[config.mk]
export PLATFORM = asap7
export DESIGN_NAME = pmem_arbiter
export DESIGN_NICKNAME = d
export VERILOG_FILES = /design/src/rtl/pmem_arbiter.sv
export SDC_FILE = /design/constraint.sdc
export NUM_CORES = 1
export LEC_CHECK = 0
export ABC_AREA = 1
export ABC_CLOCK_PERIOD_IN_PS = 200
export BUFFER_PORTS_ARGS = -buffer_cell BUFx2_ASAP7_75t_R
export CAP_MARGIN = 20
export CORE_AREA = 2.5 2.5 26.1 26.3
export CORNER = TC
export CTS_CLUSTER_DIAMETER = 15
export CTS_CLUSTER_SIZE = 28
export DETAILED_ROUTE_END_ITERATION = 10
export DIE_AREA = 0 0 28.6 28.8
export GPL_ROUTABILITY_DRIVEN = 0
export GPL_TIMING_DRIVEN = 0
export PLACE_DENSITY = 0.44
export SLEW_MARGIN = 20
export SYNTH_ARGS = -nofsm -noshare
export SYNTH_HDL_FRONTEND = slang
export SYNTH_SLANG_ARGS = --single-unit
[constraint.sdc]
# times in ps, capacitances in fF
create_clock -name clk -period 200 [get_ports clk]
set_clock_uncertainty 15 [all_clocks]
set_input_delay 20 -clock clk [delete_from_list [all_inputs] [get_ports clk]]
set_output_delay 20 -clock clk [all_outputs]
set_load 2 [all_outputs]
[src/rtl/pmem_arbiter.sv]
// ---------------------------------------------------------------------------
// pmem_arbiter
//
// Shares the single physical-memory line port between the instruction cache
// (client A) and the data cache (client B). One client is granted at a time.
// Ties are broken round-robin using last_b_reg. The granted client's request
// is forwarded combinationally to memory, and pmem_resp is routed back to that
// client only.
//
// Ports:
//   clk, rst           system clock, synchronous active-high reset
//   a_pmem_*           client A (I-cache) line interface: read/write/address/
//                      wdata in, resp/rdata out
//   b_pmem_*           client B (D-cache) line interface, same shape as A
//   pmem_read/write/address/wdata
//                      request towards physical memory (granted client only)
//   pmem_resp/rdata    completion and read line from physical memory
// ---------------------------------------------------------------------------
module pmem_arbiter #(
  parameter int ADDR_W = 16,
  parameter int LINE_W = 128
) (
  input  logic              clk,
  input  logic              rst,
  // client A (instruction cache)
  input  logic              a_pmem_read,
  input  logic              a_pmem_write,
  input  logic [ADDR_W-1:0] a_pmem_address,
  input  logic [LINE_W-1:0] a_pmem_wdata,
  output logic              a_pmem_resp,
  output logic [LINE_W-1:0] a_pmem_rdata,
  // client B (data cache)
  input  logic              b_pmem_read,
  input  logic              b_pmem_write,
  input  logic [ADDR_W-1:0] b_pmem_address,
  input  logic [LINE_W-1:0] b_pmem_wdata,
  output logic              b_pmem_resp,
  output logic [LINE_W-1:0] b_pmem_rdata,
  // physical memory
  output logic              pmem_read,
  output logic              pmem_write,
  output logic [ADDR_W-1:0] pmem_address,
  output logic [LINE_W-1:0] pmem_wdata,
  input  logic              pmem_resp,
  input  logic [LINE_W-1:0] pmem_rdata
);

  typedef enum logic [1:0] {
    IDLE    = 2'd0,
    SERVE_A = 2'd1,
    SERVE_B = 2'd2
  } state_t;

  state_t state_reg, state_next;
  logic   last_b_reg, last_b_next;   // 1 = B was the last client served

  logic a_req;
  logic b_req;

  assign a_req = a_pmem_read | a_pmem_write;
  assign b_req = b_pmem_read | b_pmem_write;

  // Read data is broadcast to both clients; only resp qualifies it.
  assign a_pmem_rdata = pmem_rdata;
  assign b_pmem_rdata = pmem_rdata;

  always_ff @(posedge clk) begin
    if (rst) begin
      state_reg  <= IDLE;
      last_b_reg <= 1'b1;            // A wins the first tie after reset
    end else begin
      state_reg  <= state_next;
      last_b_reg <= last_b_next;
    end
  end

  always_comb begin
    state_next   = state_reg;
    last_b_next  = last_b_reg;
    pmem_read    = 1'b0;
    pmem_write   = 1'b0;
    pmem_address = '0;
    pmem_wdata   = '0;
    a_pmem_resp  = 1'b0;
    b_pmem_resp  = 1'b0;

    case (state_reg)
      IDLE: begin
        // Memory outputs stay low here, so a stray pmem_resp is ignored.
        if (a_req && b_req) begin
          state_next = last_b_reg ? SERVE_A : SERVE_B;
        end else if (a_req) begin
          state_next = SERVE_A;
        end else if (b_req) begin
          state_next = SERVE_B;
        end
      end

      SERVE_A: begin
        // Gating on a_req makes an abort drop every pmem output in the
        // same cycle the client lets go.
        if (a_req) begin
          pmem_read    = a_pmem_read;
          pmem_write   = a_pmem_write;
          pmem_address = a_pmem_address;
          pmem_wdata   = a_pmem_wdata;
        end
        a_pmem_resp = pmem_resp;
        if (pmem_resp) begin
          state_next  = IDLE;
          last_b_next = 1'b0;
        end else if (!a_req) begin
          state_next  = IDLE;        // abort: fairness history untouched
        end
      end

      SERVE_B: begin
        if (b_req) begin
          pmem_read    = b_pmem_read;
          pmem_write   = b_pmem_write;
          pmem_address = b_pmem_address;
          pmem_wdata   = b_pmem_wdata;
        end
        b_pmem_resp = pmem_resp;
        if (pmem_resp) begin
          state_next  = IDLE;
          last_b_next = 1'b1;
        end else if (!b_req) begin
          state_next  = IDLE;
        end
      end

      default: begin
        state_next = IDLE;
      end
    endcase
  end

endmodule

[asap7_excerpts/config.mk]
# Excerpt of asap7/config.mk
# A value set with ?= is a default, which the design's own settings replace.
export DONT_USE_CELLS          = *x1p*_ASAP7* *xp*_ASAP7*
export DONT_USE_CELLS          += SDF* ICG*
export IO_PLACER_H             ?= M4
export IO_PLACER_V             ?= M5
export PLACE_DENSITY ?= 0.60
export MIN_ROUTING_LAYER       ?= M2
export MIN_CLK_ROUTING_LAYER   ?= M4
export MAX_ROUTING_LAYER       ?= M7
[asap7_excerpts/tech.lef]
# Excerpt of asap7/lef/asap7_tech_1x_201209.lef
LAYER M2
  TYPE ROUTING ;
  DIRECTION HORIZONTAL ;
  WIDTH 0.018 ;
  PITCH 0.045 0.036 ;
END M2
LAYER M3
  TYPE ROUTING ;
  DIRECTION VERTICAL ;
  PITCH 0.036 ;
  WIDTH 0.018 ;
END M3
LAYER M4
  TYPE ROUTING ;
  DIRECTION HORIZONTAL ;
  PITCH 0.048 ;
  WIDTH 0.024 ;
END M4
LAYER M5
  TYPE ROUTING ;
  DIRECTION VERTICAL ;
  PITCH 0.048 ;
  WIDTH 0.024 ;
END M5
LAYER M6
  TYPE ROUTING ;
  DIRECTION HORIZONTAL ;
  PITCH 0.064 ;
  WIDTH 0.032 ;
END M6
LAYER M7
  TYPE ROUTING ;
  DIRECTION VERTICAL ;
  PITCH 0.064 ;
  WIDTH 0.032 ;
  TYPE ROUTING ;
  DIRECTION VERTICAL ;
END M7
# Excerpt of asap7/lef/asap7sc7p5t_28_R_1x_220121a.lef
SITE asap7sc7p5t
  CLASS CORE ;
  SIZE 0.054 BY 0.270 ;
END asap7sc7p5t
[asap7_excerpts/setRC.tcl]
# Excerpt of asap7/setRC.tcl
# kohm/um and fF/um, for estimates until the routed wires are extracted.
set_layer_rc -layer M2 -resistance 4.62311E-02 -capacitance 1.84542E-01
set_layer_rc -layer M3 -resistance 3.63251E-02 -capacitance 1.53955E-01
set_layer_rc -layer M4 -resistance 2.03083E-02 -capacitance 1.89434E-01
set_layer_rc -layer M5 -resistance 1.93005E-02 -capacitance 1.71593E-01
set_layer_rc -layer M6 -resistance 1.18619E-02 -capacitance 1.76146E-01
set_layer_rc -layer M7 -resistance 1.25311E-02 -capacitance 1.47030E-01
set_wire_rc -signal -resistance 3.23151E-02 -capacitance 1.73323E-01
set_wire_rc -clock -resistance 5.13971E-02 -capacitance 1.44549E-01
[asap7_excerpts/cells.lib]
/* Excerpt of the cell library that the flow read, with its values unchanged. It holds, for a
   selection of cell families, the type with the most instances after synthesis of the first run. It
   also covers part of the worst setup path after layout of the first run. Delay tables are given
   for some arcs of that path. Further tables are examples, with their first few index points only.
   Units and nominal conditions, the same in each file, are given once. Other cells, attributes and
   tables are omitted. */
/* asap7/lib/NLDM/asap7sc7p5t_AO_RVT_TT_nldm_211120.lib.gz */
library (asap7sc7p5t_AO_RVT_TT_nldm_211120) {
  delay_model : table_lookup;
  capacitive_load_unit (1,ff);
  leakage_power_unit : "1pW";
  time_unit : "1ps";
  voltage_unit : "1V";
  nom_temperature : 25;
  nom_voltage : 0.7;
  operating_conditions (PVT_0P7V_25C) {
    process : 1;
    temperature : 25;
    voltage : 0.7;
  }
  power_lut_template (power_template_7x7_x1) {
    variable_1 : input_transition_time;
    variable_2 : total_output_net_capacitance;
  }
  cell (AO32x1_ASAP7_75t_R) {
    area : 0.11664;
    leakage_power () {
      value : 118.948;
    }
    pin (Y) {
      direction : output;
      function : "(A1 * A2 * A3) + (B1 * B2)";
      internal_power () {
        related_pin : "B2";
        when : "(!A1 * !A2 * !A3 * B1)";
        rise_power (power_template_7x7_x1) {
          index_1 ("5, 10, 20");
          index_2 ("0.72, 1.44");
          values ( \
            "0.102733, 0.106459", \
            "0.100209, 0.103892", \
            "0.0963359, 0.0990869" \
          );
        }
      }
    }
    pin (A1) {
      direction : input;
      capacitance : 0.502399;
    }
    pin (A2) {
      direction : input;
      capacitance : 0.416872;
    }
    pin (A3) {
      direction : input;
      capacitance : 0.465327;
    }
    pin (B1) {
      direction : input;
      capacitance : 0.443051;
    }
    pin (B2) {
      direction : input;
      capacitance : 0.401133;
    }
  }
}
/* asap7/lib/NLDM/asap7sc7p5t_INVBUF_RVT_TT_nldm_220122.lib.gz */
library (asap7sc7p5t_INVBUF_RVT_TT_nldm_211120) {
  lu_table_template (delay_template_7x7_x1) {
    variable_1 : input_net_transition;
    variable_2 : total_output_net_capacitance;
  }
  power_lut_template (power_template_7x7_x1) {
    variable_1 : input_transition_time;
    variable_2 : total_output_net_capacitance;
  }
  cell (BUFx2_ASAP7_75t_R) {
    area : 0.0729;
    leakage_power () {
      value : 136.426;
    }
    pin (Y) {
      direction : output;
      function : "A";
      internal_power () {
        related_pin : "A";
        rise_power (power_template_7x7_x1) {
          index_1 ("5, 10");
          index_2 ("1.44, 2.88");
          values ( \
            "0.173793, 0.182104", \
            "0.170148, 0.177769" \
          );
        }
      }
    }
    pin (A) {
      direction : input;
      capacitance : 0.534279;
    }
  }
  cell (BUFx3_ASAP7_75t_R) {
    area : 0.08748;
    pin (Y) {
      direction : output;
      function : "A";
      timing () {
        related_pin : "A";
        timing_sense : positive_unate;
        timing_type : combinational;
        cell_fall (delay_template_7x7_x1) {
          index_1 ("5, 10, 20, 40, 80, 160, 320");
          index_2 ("1.44, 2.88, 5.76, 11.52, 23.04, 46.08, 92.16");
          values ( \
            "16.6395, 18.8667, 22.6254, 29.2754, 41.9648, 67.0208, 116.975", \
            "18.3329, 20.5664, 24.3236, 30.9962, 43.6936, 68.7655, 118.733", \
            "22.0225, 24.2364, 27.9728, 34.4761, 47.1618, 72.2073, 122.171", \
            "28.2286, 30.5576, 34.4179, 41.1153, 53.6814, 78.6843, 128.637", \
            "36.802, 39.3076, 43.3931, 50.3196, 63.009, 88.0221, 137.98", \
            "48.5232, 51.374, 55.7983, 62.9923, 75.8811, 100.929, 150.946", \
            "64.3952, 67.6884, 72.6856, 80.5673, 93.6845, 118.575, 168.232" \
          );
        }
      }
    }
    pin (A) {
      direction : input;
      capacitance : 0.62959;
    }
  }
}
/* asap7/lib/NLDM/asap7sc7p5t_SEQ_RVT_TT_nldm_220123.lib */
library (asap7sc7p5t_SEQ_RVT_TT_nldm_220123) {
  lu_table_template (delay_template_7x7) {
    variable_1 : input_net_transition;
    variable_2 : total_output_net_capacitance;
  }
  cell (DFFHQNx1_ASAP7_75t_R) {
    area : 0.2916;
    pin (QN) {
      direction : output;
      function : "IQN";
      timing () {
        related_pin : "CLK";
        timing_sense : non_unate;
        timing_type : rising_edge;
        cell_rise (delay_template_7x7) {
          index_1 ("5, 10, 20, 40, 80, 160, 320");
          index_2 ("0.72, 1.44, 2.88, 5.76, 11.52, 23.04, 46.08");
          values ( \
            "46.8856, 51.7585, 59.6949, 73.0025, 96.6372, 142.289, 233.065", \
            "48.6113, 53.4897, 61.4278, 74.7336, 98.3684, 144.016, 234.801", \
            "51.8696, 56.7494, 64.6866, 77.9935, 101.628, 147.28, 238.056", \
            "57.2704, 62.1524, 70.0953, 83.3979, 107.046, 152.682, 243.462", \
            "64.7174, 69.5804, 77.5282, 90.8352, 114.478, 160.117, 250.894", \
            "74.8327, 79.7006, 87.6505, 100.964, 124.6, 170.263, 261.046", \
            "88.0252, 92.9301, 100.866, 114.184, 137.832, 183.475, 274.383" \
          );
        }
      }
    }
    pin (CLK) {
      direction : input;
      capacitance : 0.474736;
    }
    pin (D) {
      direction : input;
      capacitance : 0.558822;
    }
    ff (IQN,IQNN) {
      clocked_on : "CLK";
      next_state : "!D";
    }
  }
}
/* asap7/lib/NLDM/asap7sc7p5t_SIMPLE_RVT_TT_nldm_211120.lib.gz */
library (asap7sc7p5t_SIMPLE_RVT_TT_nldm_211120) {
  lu_table_template (delay_template_7x7_x1) {
    variable_1 : input_net_transition;
    variable_2 : total_output_net_capacitance;
  }
  cell (NAND2x2_ASAP7_75t_R) {
    area : 0.1458;
    pin (Y) {
      direction : output;
      function : "(!A) + (!B)";
      timing () {
        related_pin : "A";
        timing_sense : negative_unate;
        timing_type : combinational;
        cell_rise (delay_template_7x7_x1) {
          index_1 ("5, 10, 20, 40, 80, 160, 320");
          index_2 ("1.44, 2.88, 5.76, 11.52, 23.04, 46.08, 92.16");
          values ( \
            "10.308, 13.3441, 19.0595, 30.568, 53.4593, 99.1586, 190.513", \
            "12.0015, 14.9962, 20.89, 32.3737, 55.2773, 100.898, 192.259", \
            "15.6461, 18.69, 24.5359, 36.0475, 58.9927, 104.532, 195.885", \
            "21.1904, 25.2834, 32.0861, 43.7188, 66.3631, 112.205, 203.298", \
            "28.903, 34.6813, 43.8463, 58.3173, 81.7271, 126.992, 217.873", \
            "40.2223, 47.9293, 60.3941, 80.5302, 110.895, 157.637, 248.58", \
            "56.9282, 67.1518, 84.3181, 111.403, 153.341, 214.891, 310.729" \
          );
        }
      }
    }
    pin (A) {
      direction : input;
      capacitance : 1.92205;
    }
    pin (B) {
      direction : input;
      capacitance : 2.03952;
    }
  }
  cell (NOR2x1_ASAP7_75t_R) {
    area : 0.08748;
    leakage_power () {
      value : 82.0628;
    }
    pin (Y) {
      direction : output;
      function : "(!A * !B)";
    }
    pin (A) {
      direction : input;
      capacitance : 1.00136;
    }
    pin (B) {
      direction : input;
      capacitance : 1.01718;
    }
  }
}
## Word-level counts from Yosys, hierarchy flattened

Index checks and enable logic that the tools add are counted.

- Equality and inequality tests: 7
- Reduce and logical (&&, ||, !) cells: 5
- Mux-type cells: 26
- Bitwise operators: 2

Operators by type and width:

| cell | number |
|---|---|
| 128-bit two-way mux | 2 |
| 128-bit one-hot mux with 2 select lines | 1 |
| 16-bit two-way mux | 2 |
| 16-bit one-hot mux with 2 select lines | 1 |
| 2-bit two-way mux | 8 |
| 1-bit two-way mux | 8 |
| 3-bit inequality test, second input constant | 2 |
| 1-bit one-hot mux with 2 select lines | 3 |
| 2-bit one-hot mux with 3 select lines | 1 |
| 3-bit AND reduction | 2 |
| 2-bit inequality test, second input constant | 2 |
| 4-bit inequality test, second input constant | 1 |
| 2-bit by 1-bit equality test with 1-bit output, second input constant | 1 |
| 2-bit equality test, second input constant | 1 |
| 2-bit logical NOT | 1 |
| 1-bit OR | 2 |
| 2-bit nonzero test | 1 |
| 1-bit logical AND | 1 |

- Logic and storage cells: 42
- Register bits after elaboration: 3
- Output and inout port bits: 404
- Input port bits: 423

## Depth between registers and ports, before layout

Gate-level depths: netlist of the first run.

- Word-level depth: 5
- Gate-level depth with buffers: 7
- Depth with buffers taken out: 6

## Least setup slack after synthesis of the first run

No wires, ideal clock.

- Kind: register -> output
- Start: register state_reg[1]
- End: output pmem_address[0]
- Path buffers: 2
- Required time: 165.0 ps
- Arrival: 206.3 ps
- Cell stages (with the launch flop): 7
- Slack: -41.3 ps
- Cell sequence: DFFHQNx1 INVx3 NAND2x2 NOR2x2 BUFx6f BUFx6f AO32x1

- Longest elaborated chain between the ends: 2
- Elaborated cells on any way between the ends: 3
- Classes of those cells: eq/ne (2); mux (1)

Ends and longest elaborated chain:

| item | line | source |
|---|---|---|
| from (decl) | 54 | `state_t state_reg, state_next;` |
| from (signal assigned) | 72 | `state_reg <= state_next;` |
| 2-bit equality test / 2-bit by 1-bit equality test with 1-bit output (equally long branches) | 87 | `case (state_reg)` |
| 16-bit one-hot mux with 2 select lines * | 87 |  |
| to (decl) | 42 | `output logic [ADDR_W-1:0] pmem_address,` |

Mark *: on every way between the ends. The rest lies on a longest branch, timed or not.

## Worst setup path after layout of the first run

- Start: register state_reg[1]
- End: output pmem_wdata[68]

- Longest elaborated chain between the ends: 2
- Elaborated cells on any way between the ends: 3
- Classes of those cells: eq/ne (2); mux (1)

Ends and longest elaborated chain:

| item | line | source |
|---|---|---|
| 2-bit equality test / 2-bit by 1-bit equality test with 1-bit output (equally long branches) | 87 |  |
| 128-bit one-hot mux with 2 select lines * | 87 |  |
| to (decl) | 43 | `output logic [LINE_W-1:0] pmem_wdata,` |

Marked as above.

## The excerpt's cells in the synthesized netlist of the first run

Cells by type:

| cell type | number | area of all instances (µm²) |
|---|---|---|
| BUFx2 | 295 | 21.506 |
| AO32x1 | 144 | 16.796 |
| NOR2x1 | 7 | 0.612 |
| DFFHQNx1 | 3 | 0.875 |
| BUFx3 | 2 | 0.175 |
| NAND2x2 | 1 | 0.146 |
| types not in the excerpt (12) | 33 | 3.601 |
| all cells | 485 | 43.711 |

## Slew, load and delay along the final worst setup path of the first run

Extracted parasitics: loads include the wires, and delays are computed at the effective capacitance, not at the whole load.

- Kind: register -> output
- Clock arrival at the launching flip-flop: 40.5 ps

Arcs:

| cell type | arc | transitions | input wire delay (ps) | input slew (ps) | output load (fF) | cell delay (ps) | output arrival (ps) |
|---|---|---|---|---|---|---|---|
| DFFHQNx1 | CLK->QN | rise->rise | 0.0 | 8.6 | 2.44 | 58.5 | 99.0 |
| INVx3 | A->Y | rise->fall | 0.1 | 33.7 | 3.06 | 13.6 | 112.8 |
| NAND2x2 | A->Y | fall->rise | 0.2 | 15.1 | 3.25 | 17.6 | 130.6 |
| NOR2x2 | A->Y | rise->fall | 0.2 | 26.6 | 4.11 | 20.2 | 151.0 |
| BUFx6f | A->Y | fall->fall | 0.5 | 26.3 | 11.68 | 26.0 | 177.5 |
| BUFx12f | A->Y | fall->fall | 6.7 | 29.1 | 7.09 | 24.3 | 208.5 |
| AO32x1 | B1->Y | fall->fall | 2.7 | 13.3 | 2.24 | 36.9 | 248.1 |
| BUFx3 | A->Y | fall->fall | 0.6 | 22.6 | 2.57 | 24.4 | 273.2 |

- Arrival: 273.5 ps
- Required time: 165.0 ps
- Slack: -108.5 ps

==> impl_metrics.xml, run 1 <==
<?xml version="1.0" encoding="UTF-8"?>
<metrics>
  <group name="logic_synthesis">
    <metric name="register_bit_total_from_synthesis" unit="">3</metric>
    <metric name="syn-num-nets" unit="">908</metric>
    <metric name="post_synth_top_area_share" unit="%">49.2</metric>
    <metric name="synthesis.yosys.warnings" unit="">1</metric>
    <metric name="mean_instance_size_in_the_synthesized_netlist" unit="sq um">0.0901</metric>
    <metric name="netlist_top_cells_area" unit="">BUFx2 (49%), AO32x1 (38%), BUFx6f (2.0%)</metric>
    <metric name="synth_sequential_area_ratio" unit="%">2.00</metric>
    <metric name="synth.cell_area" unit="sq um">43.7</metric>
    <metric name="synth_cells" unit="">485</metric>
    <metric name="post-synth-top-area-cell" unit="">BUFx2</metric>
    <metric name="netlist-cell-type-count" unit="">18</metric>
  </group>
  <group name="global_routing">
    <metric name="grt_util_all_layers" unit="%">7.53</metric>
    <metric name="gr-total-overflow" unit="">0</metric>
    <metric name="grt_start_max_net_pins" unit="">11</metric>
    <metric name="grt_first_pass_wirelength" unit="microns">7060</metric>
    <metric name="first_global_vias" unit="">8590</metric>
  </group>
  <group name="setup_path">
    <metric name="critical_path_class" unit="">reg -&gt; out</metric>
    <metric name="reg2reg_setup_slack" unit="ps">-26</metric>
    <metric name="cp_data_required_time" unit="ps">165</metric>
    <metric name="reg2reg_to" unit="">state_reg[1]</metric>
    <metric name="r2r.worst_path.cells" unit="">8</metric>
    <metric name="worstPathMaxFanout" unit="">10</metric>
    <metric name="crit_path_end_kind" unit="">output port</metric>
    <metric name="reg2reg_from" unit="">state_reg[1]</metric>
    <metric name="critical_path.startpoint_type" unit="">register</metric>
    <metric name="cp_data_arrival_time" unit="ps">273</metric>
  </group>
  <group name="power">
    <metric name="report.power.total" unit="uW">828</metric>
    <metric name="irDropWorstVdd" unit="mV">2.09</metric>
    <metric name="cell_internal_pwr" unit="uW">477</metric>
    <metric name="p_sw_share" unit="%">42.4</metric>
    <metric name="static-leakage-power" unit="nW">107</metric>
    <metric name="sequentialPowerShare" unit="%">2.8</metric>
    <metric name="power.combinational.fraction" unit="%">89.2</metric>
    <metric name="cellPowerDensity" unit="mW/mm^2">7880</metric>
    <metric name="power.net_switching" unit="uW">351</metric>
    <metric name="power.clock.fraction" unit="%">8.0</metric>
  </group>
  <group name="finish">
    <metric name="most-common-layout-cells" unit="">BUFx2 (904), AO32x1 (144), BUFx3 (86)</metric>
    <metric name="mostFrequentLayoutCell" unit="">BUFx2</metric>
    <metric name="regArea" unit="sq um">0.875</metric>
    <metric name="share_of_final_layout_standard_cells_stronger_than_drive_strength_1" unit="%">85.5</metric>
    <metric name="largest_register_ff_count" unit="">2</metric>
    <metric name="multi_input_comb_area" unit="sq um">20.2</metric>
    <metric name="postLayoutCellArea" unit="sq um">105</metric>
    <metric name="layout-area-overhead-vs-synth" unit="%">140</metric>
    <metric name="fillers" unit="">2393</metric>
    <metric name="net_count_reported_at_finish" unit="">1627</metric>
    <metric name="n_antenna_cell" unit="">0</metric>
  </group>
  <group name="sta">
    <metric name="timing.final.max_slew_violations" unit="">0</metric>
    <metric name="final.min_clock_period" unit="ps">308</metric>
    <metric name="hold_viol_final" unit="">0</metric>
    <metric name="worst_slew_margin_rel" unit="%">84.3</metric>
    <metric name="timing.final.ws_setup" unit="ps">-108</metric>
    <metric name="setup_tns_final" unit="ps">-14392</metric>
    <metric name="rsz_0062_raised_after_global_routing" unit="">yes</metric>
    <metric name="achievable_clock_frequency" unit="MHz">3240</metric>
    <metric name="whs" unit="ps">11.1</metric>
    <metric name="min_period_over_period" unit="%">154</metric>
    <metric name="max_slew.worst_pin.slew" unit="ps">50.4</metric>
    <metric name="finalSetupViolations" unit="">151</metric>
  </group>
  <group name="detailed_routing">
    <metric name="vias_per_cell" unit="">6.33</metric>
    <metric name="detail_route.first_pass.iterations" unit="">4</metric>
    <metric name="num_vias" unit="">8719</metric>
    <metric name="drcViolationCount" unit="">0</metric>
    <metric name="initialDrtViolationCount" unit="">92</metric>
    <metric name="detail_route.wirelength" unit="microns">5570</metric>
    <metric name="route.m4.wl" unit="microns">1250</metric>
    <metric name="antenna_left" unit="">0</metric>
    <metric name="drt-wirelength-per-cell" unit="microns">4.05</metric>
    <metric name="detail_route.wirelength.m2" unit="microns">1450</metric>
    <metric name="routed-wl-m3" unit="microns">1950</metric>
  </group>
  <group name="min_path">
    <metric name="hp-class" unit="">in -&gt; reg</metric>
    <metric name="min_from" unit="">rst</metric>
    <metric name="min_delay_worst_endpoint" unit="">state_reg[0]</metric>
    <metric name="min_path_cells" unit="">4</metric>
  </group>
  <group name="placed_design">
    <metric name="dp_slack" unit="ps">-112</metric>
    <metric name="placed_area" unit="sq um">99.8</metric>
    <metric name="detailedPlacementHpwl" unit="microns">5110</metric>
    <metric name="portBuffers" unit="">698</metric>
  </group>
  <group name="clock_network">
    <metric name="cts.clk_slew.worst_paths" unit="ps">9</metric>
    <metric name="numClockSinks" unit="">3</metric>
    <metric name="ctsRootBufferMaster" unit="">BUFx8</metric>
    <metric name="cts_max_level" unit="">1</metric>
    <metric name="numCtsBuffers" unit="">3</metric>
    <metric name="cts_tree" unit="">built</metric>
    <metric name="clk_latency" unit="ps">41</metric>
    <metric name="clock_path_buffers" unit="">2</metric>
  </group>
  <group name="status">
    <metric name="violations" unit="">setup timing</metric>
    <metric name="run_status" unit="">finished, violations left</metric>
  </group>
  <group name="die">
    <metric name="initial_utilization" unit="%">7.90</metric>
    <metric name="overall_die_width" unit="microns">28.6</metric>
    <metric name="core_area" unit="sq um">553</metric>
    <metric name="chipHeight" unit="microns">28.8</metric>
    <metric name="ios" unit="">827</metric>
    <metric name="placementRows" unit="">87</metric>
    <metric name="fp.dieArea" unit="sq um">824</metric>
  </group>
  <group name="run">
    <metric name="maxCapViolations" unit="">0</metric>
  </group>
</metrics>
[final cells by class]
class	count	area share, %
buffer	302	22.9
clock buffer	4	0.569
inverter	7	0.361
multi-input combinational	173	19.2
sequential	3	0.832
tap	174	4.83
timing repair buffer	714	51.3
[what timing repair did]
action                                 4_1_cts  5_1_grt
endpoints found under the hold margin        2        0
setup buffers                               10        1
setup endpoints to repair                  151      151
hold buffers                                 3        0
pin swaps                                   11        2
gates cloned                                 3        0
resized for setup                          109       17
[cells by family (layout without fill, tap and decap cells)]
group	Yosys count	count (layout)	synth area share, %
AND/OR/NAND/NOR	19	20	4.74
flip-flops	3	3	2.00
buffers and inverters	310	1027	52.4
AO/OA/AOI/OAI	153	153	40.9
[power by group through the flow]
stage	clock network (mW)	registers [mW]	logic, mW
2_1_floorplan	0	0.0239	0.338
3_3_place_gp	0	0.0242	0.700
3_5_place_dp	0	0.0242	0.698
4_1_cts	0.0662	0.0231	0.748
5_1_grt	0.0678	0.0234	0.776
6_report	0.0659	0.0232	0.739
[cell usage after synthesis]
| library cell | count |
|---|---|
| BUFx2 | 295 |
| AO32x1 | 144 |
| NOR2x1 | 7 |
| BUFx6f | 6 |
| INVx1 | 6 |
| AOI21x1 | 4 |
| DFFHQNx1 | 3 |
| NAND2x1 | 3 |
| NAND3x1 | 3 |
| OAI21x1 | 3 |
| AO22x1 | 2 |
| BUFx3 | 2 |
| NOR2x2 | 2 |
| AND2x2 | 1 |
| INVx3 | 1 |
| NAND2x2 | 1 |
| OR3x1 | 1 |
| OR4x1 | 1 |
[stage by stage]
step	cells	util (%)
floorplan	485	-
global placement	1357	18.1
detailed placement	1357	18.1
CTS	1376	18.9
global route	1377	19.0
finish	1377	19.0
[critical path, stage by stage, from the launching register on]
cell,delay (ps)
DFFHQNx1,59
INVx3,14
NAND2x2,18
NOR2x2,20
BUFx6f,26
BUFx12f,24
AO32x1,37
BUFx3,24
[per-layer routing]
metal | track usage [%] | part of all wire, %
M7 | 0 | 0
M6 | 0.169 | 0.23
M5 | 6.68 | 16
M4 | 8.88 | 22
M3 | 11.8 | 35
M2 | 10.8 | 26
[worst max-delay path by stage]
stage | from | endpoint | slack (ps) | depth (start not counted)
2_1_floorplan | state_reg[1] | pmem_address[0] | -41 | 6
3_3_place_gp | state_reg[1] | pmem_wdata[90] | -109 | 7
3_5_place_dp | state_reg[1] | pmem_wdata[90] | -112 | 7
4_1_cts | state_reg[1] | pmem_wdata[58] | -113 | 7
5_1_grt | state_reg[1] | pmem_wdata[48] | -122 | 7
6_report | state_reg[1] | pmem_wdata[68] | -108 | 7
Power figures use the tool's default switching activity.
==> run 2: changes to the inputs <==
- ABC_AREA: 1 -> unset
- CORE_AREA: 2.5 2.5 26.1 26.3 -> 2.5 2.5 25.8 26
- DIE_AREA: 0 0 28.6 28.8 -> 0 0 28.3 28.5
- PLACE_DENSITY: 0.44 -> 0.45
==> run 2 against run 1 <==
The flow still finishes with violations (setup timing). First-iteration DRC count up 62%. Hold slack got worse by 0.16 ps. Non-clock buffer count grew 18. Synthesized area fell by 1.2%. Global-route usage grew 1.3 points. Cell area grew 6.5%. Setup slack worse by 5.8 ps. Routed wire length is 14% higher. Synthesized cell count down 1.2%. Sequential share of layout area down 0.051 points. Critical endpoint is now pmem_wdata[125].
==> impl_metrics.xml, run 2 <==
<?xml version="1.0" encoding="UTF-8"?>
<metrics>
  <group name="status">
    <metric name="run_status" unit="">finished, violations left</metric>
    <metric name="violations" unit="">setup timing</metric>
  </group>
  <group name="sta">
    <metric name="achievable_clock_frequency" unit="MHz">3180</metric>
    <metric name="finalSetupViolations" unit="">151</metric>
    <metric name="final.min_clock_period" unit="ps">314</metric>
    <metric name="timing.final.ws_setup" unit="ps">-114</metric>
    <metric name="worst_slew_margin_rel" unit="%">79.6</metric>
    <metric name="min_period_over_period" unit="%">157</metric>
    <metric name="whs" unit="ps">11.0</metric>
    <metric name="hold_viol_final" unit="">0</metric>
    <metric name="timing.final.max_slew_violations" unit="">0</metric>
    <metric name="rsz_0062_raised_after_global_routing" unit="">yes</metric>
    <metric name="max_slew.worst_pin.slew" unit="ps">65.2</metric>
  </group>
  <group name="setup_path">
    <metric name="critical_path.startpoint_type" unit="">register</metric>
    <metric name="cp_data_required_time" unit="ps">165</metric>
    <metric name="critical_path_class" unit="">reg -&gt; out</metric>
    <metric name="worstPathMaxFanout" unit="">13</metric>
    <metric name="cp_data_arrival_time" unit="ps">279</metric>
    <metric name="crit_path_end_kind" unit="">output port</metric>
    <metric name="reg2reg_setup_slack" unit="ps">-48</metric>
  </group>
  <group name="detailed_routing">
    <metric name="drcViolationCount" unit="">0</metric>
    <metric name="detail_route.first_pass.iterations" unit="">4</metric>
    <metric name="antenna_left" unit="">0</metric>
    <metric name="num_vias" unit="">8834</metric>
    <metric name="initialDrtViolationCount" unit="">149</metric>
    <metric name="vias_per_cell" unit="">6.38</metric>
    <metric name="drt-wirelength-per-cell" unit="microns">4.58</metric>
    <metric name="detail_route.wirelength" unit="microns">6340</metric>
  </group>
  <group name="run">
    <metric name="maxCapViolations" unit="">0</metric>
  </group>
  <group name="die">
    <metric name="ios" unit="">827</metric>
    <metric name="placementRows" unit="">86</metric>
    <metric name="initial_utilization" unit="%">8.01</metric>
    <metric name="chipHeight" unit="microns">28.5</metric>
    <metric name="core_area" unit="sq um">539</metric>
    <metric name="overall_die_width" unit="microns">28.3</metric>
    <metric name="fp.dieArea" unit="sq um">807</metric>
  </group>
  <group name="power">
    <metric name="static-leakage-power" unit="nW">128</metric>
    <metric name="irDropWorstVdd" unit="mV">1.98</metric>
    <metric name="cellPowerDensity" unit="mW/mm^2">8360</metric>
  </group>
  <group name="finish">
    <metric name="most-common-layout-cells" unit="">BUFx2 (848), AO32x1 (132), BUFx3 (118)</metric>
    <metric name="share_of_final_layout_standard_cells_stronger_than_drive_strength_1" unit="%">87.8</metric>
    <metric name="fillers" unit="">2360</metric>
    <metric name="mostFrequentLayoutCell" unit="">BUFx2</metric>
    <metric name="postLayoutCellArea" unit="sq um">112</metric>
    <metric name="n_antenna_cell" unit="">0</metric>
    <metric name="largest_register_ff_count" unit="">2</metric>
    <metric name="layout-area-overhead-vs-synth" unit="%">159</metric>
    <metric name="net_count_reported_at_finish" unit="">1637</metric>
  </group>
  <group name="logic_synthesis">
    <metric name="netlist-cell-type-count" unit="">17</metric>
    <metric name="netlist_top_cells_area" unit="">BUFx2 (50%), AO32x1 (36%), AO32x2 (3.6%)</metric>
    <metric name="post_synth_top_area_share" unit="%">49.8</metric>
    <metric name="register_bit_total_from_synthesis" unit="">3</metric>
    <metric name="synthesis.yosys.warnings" unit="">1</metric>
    <metric name="synth_cells" unit="">479</metric>
    <metric name="synth_ff_type" unit="">DFFHQNx1</metric>
    <metric name="synth_sequential_area_ratio" unit="%">2.02</metric>
    <metric name="synth.cell_area" unit="sq um">43.2</metric>
    <metric name="post-synth-top-count-cell" unit="">BUFx2</metric>
    <metric name="post-synth-top-area-cell" unit="">BUFx2</metric>
    <metric name="syn-num-nets" unit="">902</metric>
    <metric name="synth.cells.most_frequent" unit="">BUFx2 (295), AO32x1 (132), AO32x2 (12), BUFx6f (7)</metric>
    <metric name="async_flop_share" unit="%">0</metric>
    <metric name="mean_instance_size_in_the_synthesized_netlist" unit="sq um">0.0902</metric>
  </group>
  <group name="placed_design">
    <metric name="portBuffers" unit="">698</metric>
    <metric name="dp_slack" unit="ps">-104</metric>
    <metric name="detailedPlacementHpwl" unit="microns">5780</metric>
    <metric name="placed_area" unit="sq um">99.6</metric>
  </group>
  <group name="clock_network">
    <metric name="cts_tree" unit="">built</metric>
    <metric name="numClockSinks" unit="">3</metric>
    <metric name="clk_latency" unit="ps">41</metric>
    <metric name="cts.clk_slew.worst_paths" unit="ps">9</metric>
    <metric name="clock_path_buffers" unit="">2</metric>
    <metric name="numCtsBuffers" unit="">3</metric>
    <metric name="ctsRootBufferMaster" unit="">BUFx8</metric>
    <metric name="cts_max_level" unit="">1</metric>
  </group>
  <group name="global_routing">
    <metric name="grt_start_max_net_pins" unit="">14</metric>
    <metric name="grt_first_pass_wirelength" unit="microns">7940</metric>
    <metric name="first_global_vias" unit="">8558</metric>
    <metric name="gr-total-overflow" unit="">0</metric>
    <metric name="grt_util_all_layers" unit="%">8.83</metric>
  </group>
  <group name="min_path">
    <metric name="hp-class" unit="">in -&gt; reg</metric>
  </group>
</metrics>
==> run 2: cell count changes in the layout (fill, tap and decap cells not counted), moves of 4 or more <==
cell	previous run	this run
BUFx12f	7	31
AO32x1	144	132
BUFx2	904	848
NOR2x2	4	0
BUFx3	86	118
AOI21x1	4	0
AO32x2	0	12
OR2x2	0	4
INVx1	5	1
BUFx6f	16	36
==> run 2: worst paths after layout <==
check / startpoint / endpoint / cells past startpoint
max: state_reg[0] / pmem_wdata[125] / 6
max reg2reg: state_reg[0] / state_reg[0] / 8
min reg2reg: last_b_reg / last_b_reg / 2
min: rst / state_reg[0] / 4
==> run 2: worst max-delay path, cell delays in order, from the launching register on <==
cell	delay, ps
DFFHQNx1	56
BUFx3	27
AND2x4	28
BUFx12f	24
BUFx6f	25
AO32x2	44
BUFx6f	23
==> run 2: per-layer routing <==
metal	vias to the layer above	global-route usage (%)	wire length, microns
M1	3045	-	-
M2	4133	11.7	1480
M3	1191	15.6	2510
M4	465	10.2	1470
M5	0	6.93	885
M6	0	0	0
M7	-	0	0
==> run 2: logic make-up (layout without fill, tap and decap cells) <==
logic type | after synthesis | in the layout | share of synthesized area (%)
compound gates | 149 | 149 | 40.8
buf+inv | 308 | 1042 | 53.4
flops | 3 | 3 | 2.02
simple gates | 19 | 19 | 3.85
==> run 2: what timing repair did <==
| item | CTS | global route |
|---|---|---|
| resized for setup | 195 | 70 |
| hold buffers | 1 | 0 |
| hold endpoints to repair | 3 | 0 |
| setup buffers | 10 | 6 |
| gates cloned | 18 | 2 |
| endpoints found under the setup margin | 150 | 150 |
| pin swaps | 25 | 54 |
==> run 2: final cells by class <==
| type | count | area [sq um] | area share (%) |
|---|---|---|---|
| inverter | 4 | 0.219 | 0.195 |
| sequential | 3 | 0.875 | 0.781 |
| tap | 172 | 5.02 | 4.48 |
| timing repair buffer | 731 | 59.2 | 52.9 |
| buffer | 303 | 26.5 | 23.6 |
| clock buffer | 4 | 0.598 | 0.534 |
| multi-input combinational | 168 | 19.6 | 17.5 |
==> run 2: per-stage QoR <==
| stage | std cells | setup TNS [ps] | power (mW) | util [%] |
|---|---|---|---|---|
| 6_report | 1385 | -14900 | 0.936 | 20.8 |
| 5_1_grt | 1385 | -16434 | 0.984 | 20.8 |
| 4_1_cts | 1381 | -15064 | 0.925 | 20.2 |
| 3_5_place_dp | 1349 | -12105 | 0.745 | 18.5 |
| 3_3_place_gp | 1349 | -12119 | 0.746 | 18.5 |
| 2_1_floorplan | 479 | -4826 | 0.364 | - |
==> run 2: report_power, final <==
group,internal [mW],switching (mW)
clock network,0.0552,0.0112
registers,0.0209,0.00170
logic,0.482,0.365
==> run 3: changes to the inputs <==
- CORE_AREA: 2.5 2.5 25.8 26 -> 1 1 27.2 27.4
- DIE_AREA: 0 0 28.3 28.5 -> 0 0 28.2 28.4
- PLACE_DENSITY: 0.45 -> 0.4
==> run 3 against run 2 <==
The flow still finishes with violations (setup timing). Clock-buffer cell count unchanged. Final cell count grew 4.3%. Sequential power hardly changed. Clock power is 0.8% lower. Global-route usage shrank 2.8 points. Via count shrank 2.3%. Total power is 8.8% lower. Setup slack worse by 1.7 ps. Critical path type unchanged.
==> impl_metrics.xml, run 3 (synthesis results as in run 2) <==
<?xml version="1.0" encoding="UTF-8"?>
<metrics>
  <group name="status">
    <metric name="run_status" unit="">finished, violations left</metric>
    <metric name="violations" unit="">setup timing</metric>
  </group>
  <group name="finish">
    <metric name="net_count_reported_at_finish" unit="">1626</metric>
    <metric name="layout-area-overhead-vs-synth" unit="%">153</metric>
    <metric name="share_of_final_layout_standard_cells_stronger_than_drive_strength_1" unit="%">87.4</metric>
    <metric name="most-common-layout-cells" unit="">BUFx2 (911), AO32x1 (132), BUFx3 (60)</metric>
    <metric name="n_antenna_cell" unit="">0</metric>
    <metric name="final_cells" unit="">1445</metric>
    <metric name="fillers" unit="">2950</metric>
    <metric name="mostFrequentLayoutCell" unit="">BUFx2</metric>
    <metric name="largest_register_ff_count" unit="">2</metric>
  </group>
  <group name="sta">
    <metric name="setup_tns_final" unit="ps">-15207</metric>
    <metric name="min_period_over_period" unit="%">158</metric>
    <metric name="max_slew.worst_pin.slew" unit="ps">59.7</metric>
    <metric name="finalSetupViolations" unit="">150</metric>
    <metric name="timing.final.max_slew_violations" unit="">0</metric>
    <metric name="achievable_clock_frequency" unit="MHz">3170</metric>
    <metric name="final.min_clock_period" unit="ps">316</metric>
    <metric name="hold_viol_final" unit="">0</metric>
    <metric name="rsz_0062_raised_after_global_routing" unit="">yes</metric>
    <metric name="worst_slew_margin_rel" unit="%">81.3</metric>
    <metric name="timing.final.ws_setup" unit="ps">-116</metric>
  </group>
  <group name="power">
    <metric name="report.power.total" unit="uW">853</metric>
    <metric name="static-leakage-power" unit="nW">115</metric>
    <metric name="cellPowerDensity" unit="mW/mm^2">7790</metric>
    <metric name="irDropWorstVdd" unit="mV">1.54</metric>
  </group>
  <group name="clock_network">
    <metric name="ctsRootBufferMaster" unit="">BUFx8</metric>
    <metric name="cts.clk_slew.worst_paths" unit="ps">9</metric>
    <metric name="numClockSinks" unit="">3</metric>
    <metric name="cts_max_level" unit="">1</metric>
    <metric name="cts_tree" unit="">built</metric>
    <metric name="numCtsBuffers" unit="">3</metric>
    <metric name="clock_path_buffers" unit="">2</metric>
    <metric name="clk_latency" unit="ps">40</metric>
  </group>
  <group name="die">
    <metric name="initial_utilization" unit="%">6.31</metric>
    <metric name="core_area" unit="sq um">685</metric>
    <metric name="fp.dieArea" unit="sq um">801</metric>
    <metric name="placementRows" unit="">97</metric>
    <metric name="ios" unit="">827</metric>
    <metric name="overall_die_width" unit="microns">28.2</metric>
    <metric name="chipHeight" unit="microns">28.4</metric>
  </group>
  <group name="global_routing">
    <metric name="first_global_vias" unit="">8489</metric>
    <metric name="grt_util_all_layers" unit="%">6.01</metric>
    <metric name="grt_start_max_net_pins" unit="">11</metric>
    <metric name="grt_first_pass_wirelength" unit="microns">5730</metric>
    <metric name="gr-total-overflow" unit="">0</metric>
  </group>
  <group name="setup_path">
    <metric name="critical_path_class" unit="">reg -&gt; out</metric>
    <metric name="cp_slowest_stage_delay" unit="ps">54</metric>
    <metric name="cp.buffers_inverters" unit="">5</metric>
    <metric name="critical-path-top-delay-family" unit="">buffers and inverters</metric>
    <metric name="slowest_stage" unit="">DFFHQNx1</metric>
    <metric name="worstPathCellList" unit="">INVx1 &gt; AND3x1 &gt; BUFx6f &gt; BUFx6f &gt; BUFx6f &gt; AO32x1 &gt; BUFx2</metric>
    <metric name="critical_path.startpoint_type" unit="">register</metric>
    <metric name="worstPathMaxFanout" unit="">10</metric>
    <metric name="cp_data_arrival_time" unit="ps">281</metric>
    <metric name="crit_path_end_kind" unit="">output port</metric>
    <metric name="path_common_cell" unit="">BUFx6f</metric>
    <metric name="cp_data_required_time" unit="ps">165</metric>
  </group>
  <group name="placed_design">
    <metric name="detailedPlacementHpwl" unit="microns">4050</metric>
    <metric name="portBuffers" unit="">698</metric>
    <metric name="dpl.cell_count" unit="">1420</metric>
  </group>
  <group name="detailed_routing">
    <metric name="vias_per_cell" unit="">5.97</metric>
    <metric name="num_vias" unit="">8627</metric>
    <metric name="route.m4.wl" unit="microns">840</metric>
    <metric name="drcViolationCount" unit="">0</metric>
    <metric name="detail_route.wirelength" unit="microns">4500</metric>
    <metric name="antenna_left" unit="">0</metric>
    <metric name="routed-wl-m3" unit="microns">1820</metric>
    <metric name="initialDrtViolationCount" unit="">115</metric>
    <metric name="drt-wirelength-per-cell" unit="microns">3.11</metric>
    <metric name="detail_route.wirelength.m2" unit="microns">1280</metric>
    <metric name="detail_route.first_pass.iterations" unit="">4</metric>
  </group>
  <group name="run">
    <metric name="maxCapViolations" unit="">0</metric>
  </group>
  <group name="min_path">
    <metric name="hp-class" unit="">in -&gt; reg</metric>
  </group>
</metrics>
==> run 3: cell count changes in the layout (fill, tap and decap cells not counted), sizes merged <==
cell / previous run / this run
BUF: 1038 / 1027
==> run 3: routing by layer <==
metal | part of all wire (%) | up-vias | global-route usage, %
M1 | - | 3023 | -
M2 | 28 | 4037 | 10.1
M3 | 40 | 1123 | 11.2
M4 | 19 | 438 | 5.04
M5 | 13 | 6 | 3.62
M6 | 0 | 0 | 0
M7 | 0 | - | 0
==> run 3: metrics by stage <==
step,utilization [%],setup slack [ps],instance area [sq um],hold slack [ps]
detailed placement,14.9,-113,102,37.2
floorplan,-,-39.3,43.7,14.8
global placement,14.9,-114,102,37.1
CTS,15.6,-121,107,10.2
global route,16.0,-126,109,12.6
finish,16.0,-116,109,9.92
==> run 3: area by class of cell <==
type / instances / area [sq um] / area share [%]
Tap cell: 243 / 7.09 / 6.47
Multi-Input combinational cell: 168 / 19.5 / 17.8
Timing Repair Buffer: 719 / 55.2 / 50.4
Clock buffer: 4 / 0.598 / 0.546
Sequential cell: 3 / 0.875 / 0.799
Inverter: 4 / 0.175 / 0.160
Buffer: 304 / 26.1 / 23.8
==> run 3: final timing paths <==
check	start	cells past startpoint	slack, ps	end
setup / recovery	state_reg[0]	7	-116	pmem_wdata[61]
hold / removal	rst	4	10	state_reg[0]
setup reg to reg	state_reg[0]	7	-43	state_reg[0]
hold reg to reg	state_reg[1]	2	59	state_reg[1]
==> run 3: power breakdown <==
part	total, mW	internal (mW)	leakage [nW]	switching, mW
clock network	0.0659	0.0552	0.784	0.0107
logic	0.765	0.437	114	0.328
registers	0.0224	0.0209	0.668	0.00151
total	0.853	0.513	115	0.341
==> run 3: worst min-delay path: stages <==
cell and delay, ps:
BUFx2 13, BUFx2 19, OA33x2 18, INVx1 6
==> run 3: what timing repair did <==
| item | 4_1_cts | 5_1_grt |
|---|---|---|
| resized for setup | 104 | 48 |
| hold endpoints to repair | 3 | 0 |
| endpoints found under the setup margin | 150 | 150 |
| cloned | 4 | 4 |
| pin swaps | 18 | 9 |
| setup buffers | 10 | 3 |
| hold buffers | 1 | 0 |
